===== src/rtl/alu_exec_unit_if.sv =====
// Operand/result handshake bundle for alu_exec_unit.
// Overflow exists only when ALU_OVF_TRAP_EN is defined.
interface alu_exec_unit_if #(
  parameter int WIDTH = 32
);
  logic             InValid;
  logic             InReady;
  logic [1:0]       ALUOp;
  logic [5:0]       FuncCode;
  logic [WIDTH-1:0] A;
  logic [WIDTH-1:0] B;
  logic             OutValid;
  logic             OutReady;
  logic [WIDTH-1:0] Result;
  logic             Zero;
  logic [3:0]       ALUctl;
  logic [WIDTH-1:0] Hi;
  logic [WIDTH-1:0] Lo;
`ifdef ALU_OVF_TRAP_EN
  logic             Overflow;
`endif

  modport master (
    output InValid, ALUOp, FuncCode, A, B, OutReady,
`ifdef ALU_OVF_TRAP_EN
    input  Overflow,
`endif
    input  InReady, OutValid, Result, Zero, ALUctl, Hi, Lo
  );

  modport slave (
    input  InValid, ALUOp, FuncCode, A, B, OutReady,
`ifdef ALU_OVF_TRAP_EN
    output Overflow,
`endif
    output InReady, OutValid, Result, Zero, ALUctl, Hi, Lo
  );
endinterface


===== src/rtl/alu_exec_unit.sv =====
// MIPS execute unit: ALUOp/funct decode, single-cycle ALU, iterative multu with HI/LO.
// Define ALU_OVF_TRAP_EN to add the Overflow output (signed add/sub overflow, illegal op).
module alu_exec_unit #(
  parameter int WIDTH = 32,
  parameter int CNT_W = 6
) (
  input  logic            Clk,
  input  logic            Reset,
  alu_exec_unit_if.slave  bus
);

  typedef enum logic [1:0] {IDLE, MUL, DONE} state_t;

  localparam logic [3:0] CTL_AND   = 4'b0000;
  localparam logic [3:0] CTL_OR    = 4'b0001;
  localparam logic [3:0] CTL_ADD   = 4'b0010;
  localparam logic [3:0] CTL_SUB   = 4'b0110;
  localparam logic [3:0] CTL_SLT   = 4'b0111;
  localparam logic [3:0] CTL_MULTU = 4'b1000;
  localparam logic [3:0] CTL_MFHI  = 4'b1001;
  localparam logic [3:0] CTL_MFLO  = 4'b1010;
  localparam logic [3:0] CTL_NOR   = 4'b1100;
  localparam logic [3:0] CTL_ILL   = 4'b1111;

  function automatic logic [3:0] decode(input logic [1:0] op, input logic [5:0] fn);
    case (op)
      2'b00:   return CTL_ADD;
      2'b01:   return CTL_SUB;
      2'b10: begin
        case (fn)
          6'b100000: return CTL_ADD;
          6'b100010: return CTL_SUB;
          6'b100100: return CTL_AND;
          6'b100101: return CTL_OR;
          6'b100111: return CTL_NOR;
          6'b101010: return CTL_SLT;
          6'b011001: return CTL_MULTU;
          6'b010000: return CTL_MFHI;
          6'b010010: return CTL_MFLO;
          default:   return CTL_ILL;
        endcase
      end
      default: return CTL_ILL;
    endcase
  endfunction

  state_t             state_q;
  logic               in_ready_q;
  logic               out_valid_q;
  logic [WIDTH-1:0]   result_q;
  logic               zero_q;
  logic [3:0]         ctl_q;
  logic [WIDTH-1:0]   hi_q;
  logic [WIDTH-1:0]   lo_q;
  logic [WIDTH-1:0]   mcand_q;
  logic [2*WIDTH-1:0] prod_q;
  logic [CNT_W-1:0]   cnt_q;

  logic [3:0]         ctl_d;
  logic [WIDTH-1:0]   sum;
  logic [WIDTH-1:0]   diff;
  logic [WIDTH-1:0]   alu_res;
  logic [WIDTH:0]     madd;
  logic [2*WIDTH-1:0] prod_step;

  // NOTE: every always_comb output gets a default first so no path leaves it unassigned (no latch).
  always_comb begin
    ctl_d   = decode(bus.ALUOp, bus.FuncCode);
    sum     = bus.A + bus.B;
    diff    = bus.A - bus.B;
    alu_res = '0;
    case (ctl_d)
      CTL_ADD:  alu_res = sum;
      CTL_SUB:  alu_res = diff;
      CTL_AND:  alu_res = bus.A & bus.B;
      CTL_OR:   alu_res = bus.A | bus.B;
      CTL_NOR:  alu_res = ~(bus.A | bus.B);
      CTL_SLT:  alu_res = {{(WIDTH-1){1'b0}}, ($signed(bus.A) < $signed(bus.B))};
      CTL_MFHI: alu_res = hi_q;
      CTL_MFLO: alu_res = lo_q;
      default:  alu_res = '0;
    endcase
  end

  // Shift-add step: low half of prod_q holds the remaining multiplier bits.
  always_comb begin
    madd      = {1'b0, prod_q[2*WIDTH-1:WIDTH]} + (prod_q[0] ? {1'b0, mcand_q} : '0);
    prod_step = {madd, prod_q[WIDTH-1:1]};
  end

`ifdef ALU_OVF_TRAP_EN
  logic ovf_d;
  logic ovf_q;

  always_comb begin
    case (ctl_d)
      CTL_ADD: ovf_d = (bus.A[WIDTH-1] == bus.B[WIDTH-1]) && (sum[WIDTH-1] != bus.A[WIDTH-1]);
      CTL_SUB: ovf_d = (bus.A[WIDTH-1] != bus.B[WIDTH-1]) && (diff[WIDTH-1] != bus.A[WIDTH-1]);
      CTL_ILL: ovf_d = 1'b1;
      default: ovf_d = 1'b0;
    endcase
  end

  always_ff @(posedge Clk) begin
    if (Reset) begin
      ovf_q <= 1'b0;
    end else if (state_q == IDLE && bus.InValid) begin
      ovf_q <= ovf_d;
    end else if (state_q == MUL && cnt_q == CNT_W'(WIDTH)) begin
      ovf_q <= 1'b0;
    end
  end

  assign bus.Overflow = ovf_q;
`endif

  // NOTE: sequential state uses non-blocking assignments so every register samples pre-edge values.
  always_ff @(posedge Clk) begin
    if (Reset) begin
      state_q     <= IDLE;
      in_ready_q  <= 1'b1;
      out_valid_q <= 1'b0;
      result_q    <= '0;
      zero_q      <= 1'b1;
      ctl_q       <= '0;
      hi_q        <= '0;
      lo_q        <= '0;
      mcand_q     <= '0;
      prod_q      <= '0;
      cnt_q       <= '0;
    end else begin
      case (state_q)
        IDLE: begin
          if (bus.InValid) begin
            ctl_q      <= ctl_d;
            in_ready_q <= 1'b0;
            if (ctl_d == CTL_MULTU) begin
              mcand_q <= bus.A;
              prod_q  <= {{WIDTH{1'b0}}, bus.B};
              cnt_q   <= '0;
              state_q <= MUL;
            end else begin
              result_q    <= alu_res;
              zero_q      <= (alu_res == '0);
              out_valid_q <= 1'b1;
              state_q     <= DONE;
            end
          end
        end
        MUL: begin
          // WIDTH step cycles, then one cycle to publish the product.
          if (cnt_q == CNT_W'(WIDTH)) begin
            hi_q        <= prod_q[2*WIDTH-1:WIDTH];
            lo_q        <= prod_q[WIDTH-1:0];
            result_q    <= prod_q[WIDTH-1:0];
            zero_q      <= (prod_q[WIDTH-1:0] == '0);
            out_valid_q <= 1'b1;
            state_q     <= DONE;
          end else begin
            prod_q <= prod_step;
            cnt_q  <= cnt_q + 1'b1;
          end
        end
        DONE: begin
          if (bus.OutReady) begin
            out_valid_q <= 1'b0;
            in_ready_q  <= 1'b1;
            state_q     <= IDLE;
          end
        end
        default: state_q <= IDLE;
      endcase
    end
  end

  assign bus.InReady  = in_ready_q;
  assign bus.OutValid = out_valid_q;
  assign bus.Result   = result_q;
  assign bus.Zero     = zero_q;
  assign bus.ALUctl   = ctl_q;
  assign bus.Hi       = hi_q;
  assign bus.Lo       = lo_q;

endmodule


===== src/flat_wrapper.sv =====
// flat-port wrapper written by rule: the top's interface ports become plain ports
module alu_exec_unit_flat 
#(
  parameter int WIDTH = 32,
  parameter int CNT_W = 6
)
  (Clk, Reset, bus_InValid, bus_ALUOp, bus_FuncCode, bus_A, bus_B, bus_OutReady, bus_InReady, bus_OutValid, bus_Result, bus_Zero, bus_ALUctl, bus_Hi, bus_Lo);
  alu_exec_unit_if #(.WIDTH(WIDTH)) bus_i ();
  input  logic Clk;
  input  logic Reset;
  input wire logic [$bits(bus_i.InValid)-1:0] bus_InValid;
  input wire logic [$bits(bus_i.ALUOp)-1:0] bus_ALUOp;
  input wire logic [$bits(bus_i.FuncCode)-1:0] bus_FuncCode;
  input wire logic [$bits(bus_i.A)-1:0] bus_A;
  input wire logic [$bits(bus_i.B)-1:0] bus_B;
  input wire logic [$bits(bus_i.OutReady)-1:0] bus_OutReady;
  output wire logic [$bits(bus_i.InReady)-1:0] bus_InReady;
  output wire logic [$bits(bus_i.OutValid)-1:0] bus_OutValid;
  output wire logic [$bits(bus_i.Result)-1:0] bus_Result;
  output wire logic [$bits(bus_i.Zero)-1:0] bus_Zero;
  output wire logic [$bits(bus_i.ALUctl)-1:0] bus_ALUctl;
  output wire logic [$bits(bus_i.Hi)-1:0] bus_Hi;
  output wire logic [$bits(bus_i.Lo)-1:0] bus_Lo;
  assign bus_i.InValid = bus_InValid;
  assign bus_i.ALUOp = bus_ALUOp;
  assign bus_i.FuncCode = bus_FuncCode;
  assign bus_i.A = bus_A;
  assign bus_i.B = bus_B;
  assign bus_i.OutReady = bus_OutReady;
  assign bus_InReady = bus_i.InReady;
  assign bus_OutValid = bus_i.OutValid;
  assign bus_Result = bus_i.Result;
  assign bus_Zero = bus_i.Zero;
  assign bus_ALUctl = bus_i.ALUctl;
  assign bus_Hi = bus_i.Hi;
  assign bus_Lo = bus_i.Lo;
  alu_exec_unit #(.WIDTH(WIDTH), .CNT_W(CNT_W)) u_core (.Clk(Clk), .Reset(Reset), .bus(bus_i));
endmodule

===== config.mk =====
export PLATFORM = asap7
export DESIGN_NAME = alu_exec_unit_flat
export DESIGN_NICKNAME = d
export VERILOG_FILES = /design/src/rtl/alu_exec_unit_if.sv /design/src/rtl/alu_exec_unit.sv /design/src/flat_wrapper.sv
export SDC_FILE = /design/constraint.sdc
export NUM_CORES = 1
export LEC_CHECK = 0
export BUFFER_PORTS_ARGS = -buffer_cell BUFx2_ASAP7_75t_R
export CAP_MARGIN = 10
export CORE_ASPECT_RATIO = 2
export CORE_MARGIN = 2
export CORE_UTILIZATION = 66
export CORNER = TC
export DETAILED_ROUTE_END_ITERATION = 10
export HOLD_SLACK_MARGIN = 2.0
export PLACE_DENSITY = 0.9
export SLEW_MARGIN = 25
export SYNTH_ARGS = -nofsm -noshare
export SYNTH_HDL_FRONTEND = slang
export SYNTH_SLANG_ARGS = --single-unit

===== constraint.sdc =====
# times in ps, capacitances in fF
create_clock -name Clk -period 1582 [get_ports Clk]
set_input_delay 316.4 -clock Clk [delete_from_list [all_inputs] [get_ports Clk]]
set_output_delay 316.4 -clock Clk [all_outputs]
set_load 1 [all_outputs]

===== asap7_excerpts/config.mk =====
# From asap7/config.mk (excerpt)
# A value set with ?= is a default, which the design's own settings replace.
export DONT_USE_CELLS          = *x1p*_ASAP7* *xp*_ASAP7*
export DONT_USE_CELLS          += SDF* ICG*
export IO_PLACER_H             ?= M4
export IO_PLACER_V             ?= M5
export PLACE_DENSITY ?= 0.60
export MIN_ROUTING_LAYER       ?= M2
export MIN_CLK_ROUTING_LAYER   ?= M4
export MAX_ROUTING_LAYER       ?= M7

===== asap7_excerpts/tech.lef =====
# From asap7/lef/asap7_tech_1x_201209.lef (excerpt)
LAYER M1
  TYPE ROUTING ;
  DIRECTION VERTICAL ;
  PITCH 0.036 ;
  WIDTH 0.018 ;
END M1
LAYER M2
  TYPE ROUTING ;
  DIRECTION HORIZONTAL ;
  WIDTH 0.018 ;
  PITCH 0.045 0.036 ;
END M2
LAYER M3
  TYPE ROUTING ;
  DIRECTION VERTICAL ;
  PITCH 0.036 ;
  WIDTH 0.018 ;
END M3
LAYER M4
  TYPE ROUTING ;
  DIRECTION HORIZONTAL ;
  PITCH 0.048 ;
  WIDTH 0.024 ;
END M4
LAYER M5
  TYPE ROUTING ;
  DIRECTION VERTICAL ;
  PITCH 0.048 ;
  WIDTH 0.024 ;
END M5
LAYER M6
  TYPE ROUTING ;
  DIRECTION HORIZONTAL ;
  PITCH 0.064 ;
  WIDTH 0.032 ;
END M6
LAYER M7
  TYPE ROUTING ;
  DIRECTION VERTICAL ;
  PITCH 0.064 ;
  WIDTH 0.032 ;
  TYPE ROUTING ;
  DIRECTION VERTICAL ;
END M7
# From asap7/lef/asap7sc7p5t_28_R_1x_220121a.lef (excerpt)
SITE asap7sc7p5t
  CLASS CORE ;
  SIZE 0.054 BY 0.270 ;
END asap7sc7p5t

===== asap7_excerpts/setRC.tcl =====
# From asap7/setRC.tcl (excerpt)
# kohm/um and fF/um, for estimates until the routed wires are extracted.
set_layer_rc -layer M2 -resistance 4.62311E-02 -capacitance 1.84542E-01
set_layer_rc -layer M3 -resistance 3.63251E-02 -capacitance 1.53955E-01
set_layer_rc -layer M4 -resistance 2.03083E-02 -capacitance 1.89434E-01
set_layer_rc -layer M5 -resistance 1.93005E-02 -capacitance 1.71593E-01
set_layer_rc -layer M6 -resistance 1.18619E-02 -capacitance 1.76146E-01
set_layer_rc -layer M7 -resistance 1.25311E-02 -capacitance 1.47030E-01
set_wire_rc -signal -resistance 3.23151E-02 -capacitance 1.73323E-01
set_wire_rc -clock -resistance 5.13971E-02 -capacitance 1.44549E-01

===== asap7_excerpts/cells.lib =====
/* Excerpt of the cell library that the flow read, with its values unchanged. Cells: for some kinds
   of gate, the type with the most total area after synthesis of run 1. It also covers part of the
   worst setup path after synthesis of run 1. Delay tables are given for some arcs of that path, cut
   to the rows and columns near its slews and loads. Where several tables fit an arc's edges, the
   slowest sets its delay; tables that set no delay on this path are left out. All files have the
   units and conditions of the first. Everything else is left out. */
/* asap7/lib/NLDM/asap7sc7p5t_AO_RVT_TT_nldm_211120.lib.gz */
library (asap7sc7p5t_AO_RVT_TT_nldm_211120) {
  delay_model : table_lookup;
  capacitive_load_unit (1,ff);
  leakage_power_unit : "1pW";
  time_unit : "1ps";
  voltage_unit : "1V";
  nom_temperature : 25;
  nom_voltage : 0.7;
  operating_conditions (PVT_0P7V_25C) {
    process : 1;
    temperature : 25;
    voltage : 0.7;
  }
  lu_table_template (delay_template_7x7_x1) {
    variable_1 : input_net_transition;
    variable_2 : total_output_net_capacitance;
  }
  cell (AO211x2_ASAP7_75t_R) {
    area : 0.23328;
    pin (Y) {
      direction : output;
      function : "(A1 * A2) + (B) + (C)";
      max_capacitance : 92.16;
      timing () {
        related_pin : "A1";
        timing_sense : positive_unate;
        timing_type : combinational;
        cell_rise (delay_template_7x7_x1) {
          index_1 ("20, 40, 80");
          index_2 ("1.44, 2.88");
          values ( \
            "31.5624, 35.4667", \
            "38.0272, 41.8982", \
            "47.8781, 51.8491" \
          );
        }
      }
    }
    pin (A1) {
      direction : input;
      capacitance : 0.904652;
      rise_capacitance : 0.889725;
      fall_capacitance : 0.904652;
    }
    pin (A2) {
      direction : input;
      capacitance : 0.85239;
      rise_capacitance : 0.844793;
      fall_capacitance : 0.85239;
    }
    pin (B) {
      direction : input;
      capacitance : 0.820134;
      rise_capacitance : 0.806436;
      fall_capacitance : 0.820134;
    }
    pin (C) {
      direction : input;
      capacitance : 0.859869;
      rise_capacitance : 0.859869;
      fall_capacitance : 0.858046;
    }
  }
  cell (AO21x1_ASAP7_75t_R) {
    area : 0.08748;
    leakage_power () {
      value : 121.333;
    }
    pin (Y) {
      direction : output;
      function : "(A1 * A2) + (B)";
      max_capacitance : 46.08;
    }
    pin (A1) {
      direction : input;
      capacitance : 0.556025;
      rise_capacitance : 0.556025;
      fall_capacitance : 0.547479;
    }
    pin (A2) {
      direction : input;
      capacitance : 0.57002;
      rise_capacitance : 0.57002;
      fall_capacitance : 0.56961;
    }
    pin (B) {
      direction : input;
      capacitance : 0.570737;
      rise_capacitance : 0.56451;
      fall_capacitance : 0.570737;
    }
  }
}
/* asap7/lib/NLDM/asap7sc7p5t_INVBUF_RVT_TT_nldm_220122.lib.gz */
library (asap7sc7p5t_INVBUF_RVT_TT_nldm_211120) {
  lu_table_template (delay_template_7x7_x1) {
    variable_1 : input_net_transition;
    variable_2 : total_output_net_capacitance;
  }
  cell (BUFx2_ASAP7_75t_R) {
    area : 0.0729;
    pin (Y) {
      direction : output;
      function : "A";
      max_capacitance : 92.16;
      timing () {
        related_pin : "A";
        timing_sense : positive_unate;
        timing_type : combinational;
        cell_fall (delay_template_7x7_x1) {
          index_1 ("5, 10, 20");
          index_2 ("2.88, 5.76");
          values ( \
            "21.5177, 26.7805", \
            "23.2247, 28.4881", \
            "26.8191, 32.0155" \
          );
        }
      }
    }
    pin (A) {
      direction : input;
      capacitance : 0.534279;
      rise_capacitance : 0.534279;
      fall_capacitance : 0.53423;
    }
  }
  cell (INVx1_ASAP7_75t_R) {
    area : 0.04374;
    leakage_power () {
      value : 51.1588;
    }
    pin (Y) {
      direction : output;
      function : "!A";
      max_capacitance : 46.08;
    }
    pin (A) {
      direction : input;
      capacitance : 0.619928;
      rise_capacitance : 0.619928;
      fall_capacitance : 0.619647;
    }
  }
}
/* asap7/lib/NLDM/asap7sc7p5t_OA_RVT_TT_nldm_211120.lib.gz */
library (asap7sc7p5t_OA_RVT_TT_nldm_211120) {
  lu_table_template (delay_template_7x7_x1) {
    variable_1 : input_net_transition;
    variable_2 : total_output_net_capacitance;
  }
  cell (OA211x2_ASAP7_75t_R) {
    area : 0.11664;
    leakage_power () {
      value : 158.446;
    }
    pin (Y) {
      direction : output;
      function : "(A1 * B * C) + (A2 * B * C)";
      max_capacitance : 92.16;
    }
    pin (A1) {
      direction : input;
      capacitance : 0.488092;
      rise_capacitance : 0.483123;
      fall_capacitance : 0.488092;
    }
    pin (A2) {
      direction : input;
      capacitance : 0.516908;
      rise_capacitance : 0.516651;
      fall_capacitance : 0.516908;
    }
    pin (B) {
      direction : input;
      capacitance : 0.393812;
      rise_capacitance : 0.393812;
      fall_capacitance : 0.387549;
    }
    pin (C) {
      direction : input;
      capacitance : 0.404454;
      rise_capacitance : 0.404454;
      fall_capacitance : 0.395856;
    }
  }
  cell (OA21x2_ASAP7_75t_R) {
    area : 0.10206;
    pin (Y) {
      direction : output;
      function : "(A1 * B) + (A2 * B)";
      max_capacitance : 92.16;
      timing () {
        related_pin : "A1";
        timing_sense : positive_unate;
        timing_type : combinational;
        cell_rise (delay_template_7x7_x1) {
          index_1 ("10, 20, 40");
          index_2 ("1.44, 2.88");
          values ( \
            "22.5516, 26.2269", \
            "25.8528, 29.4723", \
            "31.4207, 35.1185" \
          );
        }
      }
    }
    pin (A1) {
      direction : input;
      capacitance : 0.554684;
      rise_capacitance : 0.547145;
      fall_capacitance : 0.554684;
    }
    pin (A2) {
      direction : input;
      capacitance : 0.584891;
      rise_capacitance : 0.583924;
      fall_capacitance : 0.584891;
    }
    pin (B) {
      direction : input;
      capacitance : 0.572654;
      rise_capacitance : 0.572654;
      fall_capacitance : 0.565111;
    }
  }
}
/* asap7/lib/NLDM/asap7sc7p5t_SEQ_RVT_TT_nldm_220123.lib */
library (asap7sc7p5t_SEQ_RVT_TT_nldm_220123) {
  cell (DFFHQNx1_ASAP7_75t_R) {
    area : 0.2916;
    leakage_power () {
      value : 229.737;
    }
    pin (QN) {
      direction : output;
      function : "IQN";
      max_capacitance : 46.08;
    }
    pin (CLK) {
      direction : input;
      capacitance : 0.474736;
      rise_capacitance : 0.474467;
      fall_capacitance : 0.474736;
    }
    pin (D) {
      direction : input;
      capacitance : 0.558822;
      rise_capacitance : 0.558822;
      fall_capacitance : 0.555706;
    }
    ff (IQN,IQNN) {
      clocked_on : "CLK";
      next_state : "!D";
    }
  }
}
/* asap7/lib/NLDM/asap7sc7p5t_SIMPLE_RVT_TT_nldm_211120.lib.gz */
library (asap7sc7p5t_SIMPLE_RVT_TT_nldm_211120) {
  lu_table_template (delay_template_7x7_x1) {
    variable_1 : input_net_transition;
    variable_2 : total_output_net_capacitance;
  }
  cell (AND5x1_ASAP7_75t_R) {
    area : 0.11664;
    pin (Y) {
      direction : output;
      function : "(A * B * C * D * E)";
      max_capacitance : 368.64;
      timing () {
        related_pin : "C";
        timing_sense : positive_unate;
        timing_type : combinational;
        cell_rise (delay_template_7x7_x1) {
          index_1 ("10, 20");
          index_2 ("5.76, 11.52");
          values ( \
            "60.15, 83.6899", \
            "62.0912, 85.6268" \
          );
        }
      }
    }
    pin (A) {
      direction : input;
      capacitance : 0.515454;
      rise_capacitance : 0.513543;
      fall_capacitance : 0.515454;
    }
    pin (B) {
      direction : input;
      capacitance : 0.467662;
      rise_capacitance : 0.467662;
      fall_capacitance : 0.45698;
    }
    pin (C) {
      direction : input;
      capacitance : 0.466734;
      rise_capacitance : 0.466734;
      fall_capacitance : 0.454886;
    }
    pin (D) {
      direction : input;
      capacitance : 0.468173;
      rise_capacitance : 0.468173;
      fall_capacitance : 0.455267;
    }
    pin (E) {
      direction : input;
      capacitance : 0.505024;
      rise_capacitance : 0.505024;
      fall_capacitance : 0.491115;
    }
  }
  cell (MAJx2_ASAP7_75t_R) {
    area : 0.13122;
    pin (Y) {
      direction : output;
      function : "(A * B) + (A * C) + (B * C)";
      max_capacitance : 92.16;
      timing () {
        related_pin : "C";
        timing_sense : positive_unate;
        timing_type : combinational;
        when : "(!A * B)";
        cell_fall (delay_template_7x7_x1) {
          index_1 ("5, 10, 20, 40");
          index_2 ("1.44, 2.88, 5.76");
          values ( \
            "27.1026, 30.654, 36.5086", \
            "28.7274, 32.2831, 38.1369", \
            "31.6061, 35.1627, 41.0159", \
            "36.8218, 40.3671, 46.2383" \
          );
        }
      }
    }
    pin (A) {
      direction : input;
      capacitance : 0.597618;
      rise_capacitance : 0.597254;
      fall_capacitance : 0.597618;
    }
    pin (B) {
      direction : input;
      capacitance : 1.12771;
      rise_capacitance : 1.11877;
      fall_capacitance : 1.12771;
    }
    pin (C) {
      direction : input;
      capacitance : 0.95901;
      rise_capacitance : 0.95901;
      fall_capacitance : 0.958178;
    }
  }
  cell (NOR2x1_ASAP7_75t_R) {
    area : 0.08748;
    pin (Y) {
      direction : output;
      function : "(!A * !B)";
      max_capacitance : 46.08;
      timing () {
        related_pin : "A";
        timing_sense : negative_unate;
        timing_type : combinational;
        cell_rise (delay_template_7x7_x1) {
          index_1 ("20, 40");
          index_2 ("1.44, 2.88");
          values ( \
            "16.6966, 22.4117", \
            "20.6124, 27.3509" \
          );
        }
      }
    }
    pin (A) {
      direction : input;
      capacitance : 1.00136;
      rise_capacitance : 0.963743;
      fall_capacitance : 1.00136;
    }
    pin (B) {
      direction : input;
      capacitance : 1.01718;
      rise_capacitance : 1.01718;
      fall_capacitance : 1.01471;
    }
  }
  cell (XOR2x2_ASAP7_75t_R) {
    area : 0.16038;
    pin (Y) {
      direction : output;
      function : "(A * !B) + (!A * B)";
      max_capacitance : 92.16;
      timing () {
        related_pin : "A";
        timing_sense : positive_unate;
        timing_type : combinational;
        when : "!B";
        cell_fall (delay_template_7x7_x1) {
          index_1 ("20, 40, 80");
          index_2 ("2.88, 5.76");
          values ( \
            "34.3756, 40.287", \
            "40.904, 46.8308", \
            "51.0769, 57.1851" \
          );
        }
      }
    }
    pin (A) {
      direction : input;
      capacitance : 0.920837;
      rise_capacitance : 0.839147;
      fall_capacitance : 0.920837;
    }
    pin (B) {
      direction : input;
      capacitance : 0.972031;
      rise_capacitance : 0.972031;
      fall_capacitance : 0.964337;
    }
  }
}

* The excerpt's cells in the synthesized netlist of run 1 *
instances and area
  library cell      number  area of all instances (sq um)
  DFFHQNx1          207     60.361
  OA211x2           188     21.928
  AO21x1            214     18.721
  INVx1             277     12.116
  BUFx2             159     11.591
  NOR2x1            92      8.048
  OA21x2            72      7.348
  XOR2x2            45      7.217
  MAJx2             53      6.955
  AND5x1            12      1.400
  AO211x2           6       1.400
  other types (32)  912     104.262
  total             2237    261.346

* Cell delays on the worst setup path before layout of run 1 *
Ideal clock, no wire load.

start of the path
  path kind = input-to-reg
  arrival at the input port = 316.4 ps

arcs
  library cell  timing arc  edges         slew at the input (ps)  load (fF)  cell delay (ps)
  BUFx2         A -> Y      fall -> fall  0.0                     5.23       24.1
  XOR2x2        A -> Y      fall -> fall  21.9                    5.45       40.3
  NOR2x1        A -> Y      fall -> rise  25.1                    2.13       20.6
  AO32x1        A1 -> Y     rise -> rise  24.6                    1.05       29.6
  AO221x1       B2 -> Y     rise -> rise  16.6                    0.56       24.7
  AO21x1        B -> Y      rise -> rise  12.4                    2.72       24.5
  AO211x2       A1 -> Y     rise -> rise  27.8                    1.58       34.5
  AOI21x1       A2 -> Y     rise -> fall  14.0                    2.53       15.2
  MAJx2         C -> Y      fall -> fall  22.7                    0.96       31.1
  MAJx2         C -> Y      fall -> fall  10.8                    1.49       29.1
  FAx1          CI -> CON   fall -> rise  12.5                    0.51       19.2
  OA33x2        A1 -> Y     rise -> rise  31.6                    0.40       30.0
  OA211x2       C -> Y      rise -> rise  9.1                     0.98       26.8
  AND5x1        B -> Y      rise -> rise  12.4                    0.47       37.2
  AND5x1        C -> Y      rise -> rise  14.6                    0.47       39.4
  AND5x1        D -> Y      rise -> rise  14.6                    0.47       40.4
  AND5x1        D -> Y      rise -> rise  14.6                    0.55       40.8
  OA21x2        A1 -> Y     rise -> rise  15.3                    0.56       22.1

end of the path
  arrival time = 846.0 ps
  data required time = 1564.6 ps
  slack = 718.6 ps

==> impl_metrics.yaml, run 1 <==
run_status:
  status: "finished, final reports clean"
clock_network:
  cts_buffer_depth: 3
  root_buffer: "BUFx8"
  cts_sinks: 207
  cts_tree: "done"
  htree_levels: 1
  cts_buffers: 12
  cts_hold_buffers: 0
  cts_setup_buffers: 0
  insertion_delay_ps: 84
  path_clk_slew_ps: 17
  cts_resized: 0
critical_path:
  worst_path_largest_cell_delay_ps: 119
  crit_path_start_kind: "input pin"
  crit_path_end_kind: "flip-flop"
  worstPathRequired_ps: 1649
  crit_path_top_delay_cell: "AO221x1"
  worst_r2r_path_depth: 13
  cp_common_cell: "AND5x1"
  critPathArrivalTime_ps: 975
  path_class: "input pin to flip-flop"
  crit_chain: "BUFx2 -> INVx1 -> OA211x2 -> NAND2x1 -> AO221x1 -> OR3x1 -> OA222x2 -> OA211x2 -> AND2x2 -> AND5x1 -> AND5x1 -> AND5x1 -> AND5x1 -> OA21x2"
  crit_fanout: 31
drt:
  vias_per_cell: 9.339
  num_vias: 23200
  detail-route-antenna-nets: 0
  avgRoutedWirePerCell_um: 3.451
  drt_first_iter_violations: 805
  firstDrtPassIters: 5
  post-route-drc-count: 0
  wirelength_um: 8573
logic_synthesis:
  synth_nets: 2317
  async_reset_ff_share_pct: 0
  ys_seq_area_share_pct: 23.10
  syn-cell-area_um2: 261.3
  synth-seq-cells: 207
  yosysTopAreaCellShare_pct: 23.10
  ys_top_cells_by_area: "DFFHQNx1, OA211x2, AO21x1"
  avgSynthCellArea_um2: 0.1168
  yosys_most_used_dff: "DFFHQNx1"
  yosysTopAreaCell: "DFFHQNx1"
  ys_types: 43
  yosysWarnings: 1
  synthCells: 2237
timing:
  period_needed_ps: 907.6
  setup_viol: 0
  slew_headroom_pct: 23.68
  slew_viol_final: 0
  rsz0062_at_grt: "false"
  fmax_mhz: 1102
  tns_ps: 0
  finalHoldViolCount: 0
  clock-skew-final_ps: 8.590
  fin_crit_sh_pct: 57.37
  worst_slew_pin_slew_ps: 244.2
floorplanning:
  start_util_pct: 67.19
  die_w_um: 18.07
  die_h_um: 32.14
  coreArea_um2: 389.0
  dieArea_um2: 580.8
  rows: 103
  ios: 179
hold_path:
  hold_depth: 1
  hp-class: "flip-flop to flip-flop"
placement:
  dp_cells: 2460
  io_buffers: 178
  gp_congestion: 0.7615
  place_hpwl_um: 6722
power_and_ir_drop:
  p_per_area_nw_per_um2: 1403
  peakVddDrop_mv: 1.353
  power_leakage_nw: 255.0
grt:
  grt_pass1_vias: 20990
  grt_pass1_wl_um: 12160
  grt_usage_pct: 16.87
  grt_max_degree: 95
  grt-ovfl-total: 0
finish:
  drive_gt1_share_pct: 39.46
  area_growth_pct: 4.859
  nNetsFinal: 2352
  diodes: 0
  layout.cells.non_filler: 2484
run:
  max_cap_violations: 0
-- where the power goes --
part	leakage (nW)	total [mW]	internal, mW	switching (mW)
Clock	7.35	0.118	0.0621	0.0558
Sequential	45.6	0.160	0.158	0.00174
Combinational	202	0.107	0.0462	0.0603
Total	255	0.384	0.266	0.118
-- final cells by class --
class	instances	area, um2
multi-input combinational	1575	175.3
inverter	279	12.26
clock buffer	18	4.636
clock inverter	2	0.3937
tap	206	6.007
sequential	207	60.38
timing repair buffer	197	15.05
fill	2006	114.9
-- layout by cell type, fill, tap and decap left out, drive strengths merged, types with 68 or more instances in the layout --
cell    count
AND2      136
AND3       68
AO21      217
BUF       215
DFFHQN    207
INV       280
NAND2     111
NOR2       93
OA21       72
OA211     188
OR3        91
XNOR2      72
-- state kept, by name, summed over array words and instances (netlist names) --
name,count
u_core.bus.ALUctl,4
u_core.bus.Hi,32
u_core.bus.InReady,1
u_core.bus.Lo,32
u_core.bus.OutValid,1
u_core.bus.Result,32
u_core.bus.Zero,1
u_core.cnt_q,6
u_core.mcand_q,32
u_core.prod_q,64
u_core.state_q,2
-- cell usage after synthesis, types with 9 or more instances --
library cell	n
AND4x1	24
MAJx2	53
INVx1	277
AO21x1	214
BUFx3	11
OR3x1	91
OR2x2	57
AND5x1	12
DFFHQNx1	207
NOR2x1	92
OAI21x1	32
XOR2x2	45
AO22x1	29
OA211x2	188
OAI22x1	18
AO221x1	51
AOI211x1	40
AND3x1	68
XNOR2x2	72
OR4x1	19
AO32x1	25
NAND2x1	111
AOI221x1	13
OA21x2	72
OA22x2	17
AND2x2	136
AOI21x1	32
AOI22x1	9
OA222x2	17
BUFx2	159
-- metrics by stage --
step	instance area, um2	worst slack (ps)	hold WS, ps	power, mW	utilization, %
after global routing	274.0	682.8	59.93	0.3891	70.46
after detailed placement	268.4	616.3	58.40	0.2690	69.01
after global placement	268.1	622.8	58.11	0.2680	68.94
after floorplan	261.3	718.6	56.38	0.2486	-
final	274.0	674.4	57.84	0.3844	70.46
after CTS	273.5	700.3	58.63	0.3806	70.31
-- logic make-up after synthesis --
family	after synthesis	synth area share [%]
buffers and inverters	455	9.819
AO/OA/AOI/OAI	777	35.34
XOR/XNOR	117	7.180
AND/OR/NAND/NOR	624	21.60
flip-flops	207	23.10
adder cells (fa/ha/maj)	57	2.974
-- worst max-delay path: cells and delay by family --
kind	cells	cell delay, ps
AOI/OAI and AO/OA	5	277
and+or+nand+nor	7	317
buffers and inverters	2	46
-- per-layer routing --
layer	routed length, um	part of all wire (%)	GRT usage [%]
M2	2014	23	29.44
M3	4129	48	35.02
M4	1247	15	4.154
M5	1010	12	11.98
M6	20	0.23	0.1387
M7	151	1.8	2.589
-- path summary, 6_finish.rpt --
path	from	end	slack, ps
worst max-delay path	bus_FuncCode[1]	u_core.bus.Zero	674
worst min-delay path	u_core.bus.Result[24]	u_core.bus.Result[24]	58
worst max register to register	u_core.prod_q[0]	u_core.prod_q[59]	893
worst min register to register	u_core.bus.Result[24]	u_core.bus.Result[24]	58
Note: power is estimated with default switching activity, not from simulation.
==> inputs of run 2 (changes only) <==
Settings changed: ABC_AREA from default to 1, CORE_UTILIZATION 66 to 62, PLACE_DENSITY 0.9 to 0.85.
Clock period 1582 ps to 900 ps, I/O delays scaled along.
==> run 2 against run 1 <==
  * Hold slack improved by 1.8 ps
  * Total power rose to 2.6 times the previous value
  * Sequential cell count did not move
  * Wire length fell by 3.8%
  * Clock-buffer cell count fell by 2
==> impl_metrics.yaml, run 2 <==
finish:
  largest-register: "u_core.prod_q"
  diodes: 0
  num-fill-cells: 2635
  nNetsFinal: 2942
  area_growth_pct: 5.212
  seq_area_um2: 60.36
  largest_reg_flops: 64
  final_cell_mix: "INVx1, NAND2x1, NOR2x1, DFFHQNx1, OAI21x1"
  multi_input_area_um2: 205.9
  final_common_cell: "INVx1"
  drive_gt1_share_pct: 23.76
logic_synthesis:
  yosysTopAreaCellShare_pct: 20.24
  async_reset_ff_share_pct: 0
  yosys_most_used_dff: "DFFHQNx1"
  yosysMostFrequentCell: "INVx1"
  syn-cell-area_um2: 298.2
  yosysTopAreaCell: "DFFHQNx1"
  synth-seq-cells: 207
  synth_nets: 2864
  ys_seq_area_share_pct: 20.24
  ys_types: 40
  avgSynthCellArea_um2: 0.1071
  yosysWarnings: 1
  synth_common_cells: "INVx1, NAND2x1, NOR2x1"
  synthCells: 2784
  ys_top_cells_by_area: "DFFHQNx1, NAND2x1, NOR2x1"
grt:
  grt_max_degree: 129
  grt-ovfl-total: 0
  grt_pass1_wl_um: 12160
  grt_usage_pct: 13.91
  grt_pass1_vias: 22590
hold_path:
  min-delay-start: "u_core.bus.OutValid"
  hp-class: "flip-flop to flip-flop"
  hold_depth: 1
placement:
  gp_congestion: 0.6970
  place_hpwl_um: 6936
  io_buffers: 178
timing:
  tns_ps: 0
  rsz0062_at_grt: "false"
  fin_crit_sh_pct: 76.16
  slew_headroom_pct: 20.91
  finalHoldViolCount: 0
  period_needed_ps: 685.4
  clock-skew-final_ps: 9.269
  fmax_mhz: 1459
  slew_viol_final: 0
  worst_slew_pin_slew_ps: 253.1
  setup_viol: 0
power_and_ir_drop:
  p_int_mw: 0.6022
  pwr-share-seq_pct: 35.0
  finalPower_mw: 0.9985
  peakVddDrop_mv: 2.003
  swShare_pct: 39.67
  power_frac_comb_pct: 47.1
  power_frac_clock_pct: 17.9
  p_per_area_nw_per_um2: 3182
  p_switching_mw: 0.3961
  power_leakage_nw: 273.4
drt:
  num_vias: 24310
  avgRoutedWirePerCell_um: 2.664
  routed.top_layer: "M7"
  vias_per_cell: 7.856
  drt_first_iter_violations: 428
  wirelength_um: 8243
  detail-route-antenna-nets: 0
  post-route-drc-count: 0
  m3_length_um: 4332
  wl_m4_um: 993
  wl_m2_um: 2296
  firstDrtPassIters: 5
floorplanning:
  rows: 114
  coreArea_um2: 475.4
  die_h_um: 35.02
  ios: 179
  die_w_um: 19.51
  start_util_pct: 62.73
  dieArea_um2: 683.1
clock_network:
  htree_levels: 1
  cts_resized: 0
  cts_buffers: 11
  cts_tree: "done"
  cts_buffer_depth: 3
  cts_setup_buffers: 0
  cts_hold_buffers: 0
  root_buffer: "BUFx8"
  path_clk_slew_ps: 18
  cts_sinks: 207
  insertion_delay_ps: 82
run_status:
  status: "finished, final reports clean"
critical_path:
  crit_path_start_kind: "input pin"
  path_class: "input pin to flip-flop"
  timing.rr.start: "u_core.state_q[1]"
  worst_r2r_path_depth: 11
  critPathArrivalTime_ps: 755
  worst_path_largest_cell_delay_ps: 92
  crit_chain: "BUFx2 -> NOR2x2 -> NAND2x2 -> INVx1 -> OAI21x1 -> NAND2x2 -> INVx1 -> AOI21x1 -> NAND2x1 -> NOR2x1 -> NOR2x1 -> OA21x2 -> INVx2 -> AO21x1 -> AO21x1 -> OA211x2"
  crit_fanout: 38
  crit_path_top_delay_cell: "INVx2"
  crit_path_end_kind: "flip-flop"
  worstPathRequired_ps: 969
  startpoint: "bus_FuncCode[1]"
run:
  max_cap_violations: 0
[run 2: cells by family (layout without fill, tap and decap cells)]
family          after synthesis  after routing  synth area share, %
xor+xnor                     83             83                4.464
compound gates              820            820                30.39
buf+inv                     624            706                10.73
simple gates               1037           1037                33.50
flops                       207            207                20.24
fa+ha+maj                    13             13               0.6698
[run 2: critical path: cells and delay by family]
| kind | cells | cell delay [ps] |
|---|---|---|
| AOI/OAI and AO/OA | 6 | 247 |
| buffers and inverters | 4 | 150 |
| and+or+nand+nor | 6 | 158 |
[run 2: final timing paths]
kind | slack, ps | end
worst max-delay path | 215 | u_core.bus.Result[26]
worst min-delay path | 60 | u_core.bus.OutValid
worst min register to register | 60 | u_core.bus.OutValid
worst max register to register | 296 | u_core.bus.Result[26]
[run 2: layout make-up]
type                            instances  area share, %
Clock buffer                           16          1.185
Clock inverter                          1         0.1022
Inverter                              497          6.998
Multi-Input combinational cell       1953          65.61
Sequential cell                       207          19.24
Tap cell                              228          2.119
Timing Repair Buffer                  192          4.749
[run 2: routing by layer]
layer	global-route usage, %	vias up
M1	-	9143
M2	26.42	12980
M3	31.55	1837
M4	2.317	329
M5	6.265	10
M6	0.01781	10
M7	0.5502	-
[run 2: power by group through the flow]
stage | clock [mW] | sequential [mW] | combinational, mW
final | 0.179 | 0.349 | 0.470
after global routing | 0.185 | 0.350 | 0.486
after CTS | 0.178 | 0.350 | 0.465
after detailed placement | 0 | 0.360 | 0.464
after global placement | 0 | 0.360 | 0.456
after floorplan | 0 | 0.357 | 0.386
[run 2: through the flow]
stage	hold slack (ps)	area (um2)	utilization [%]	cells	setup WS (ps)
detailed placement	59.51	309.3	65.06	3076	149.6
floorplan	51.55	298.2	-	2784	283.5
global route	61.56	313.8	66.00	3094	203.6
finish	59.59	313.8	66.00	3094	214.6
global placement	58.41	309.0	65.00	3074	160.8
CTS	59.35	313.3	65.91	3093	231.0
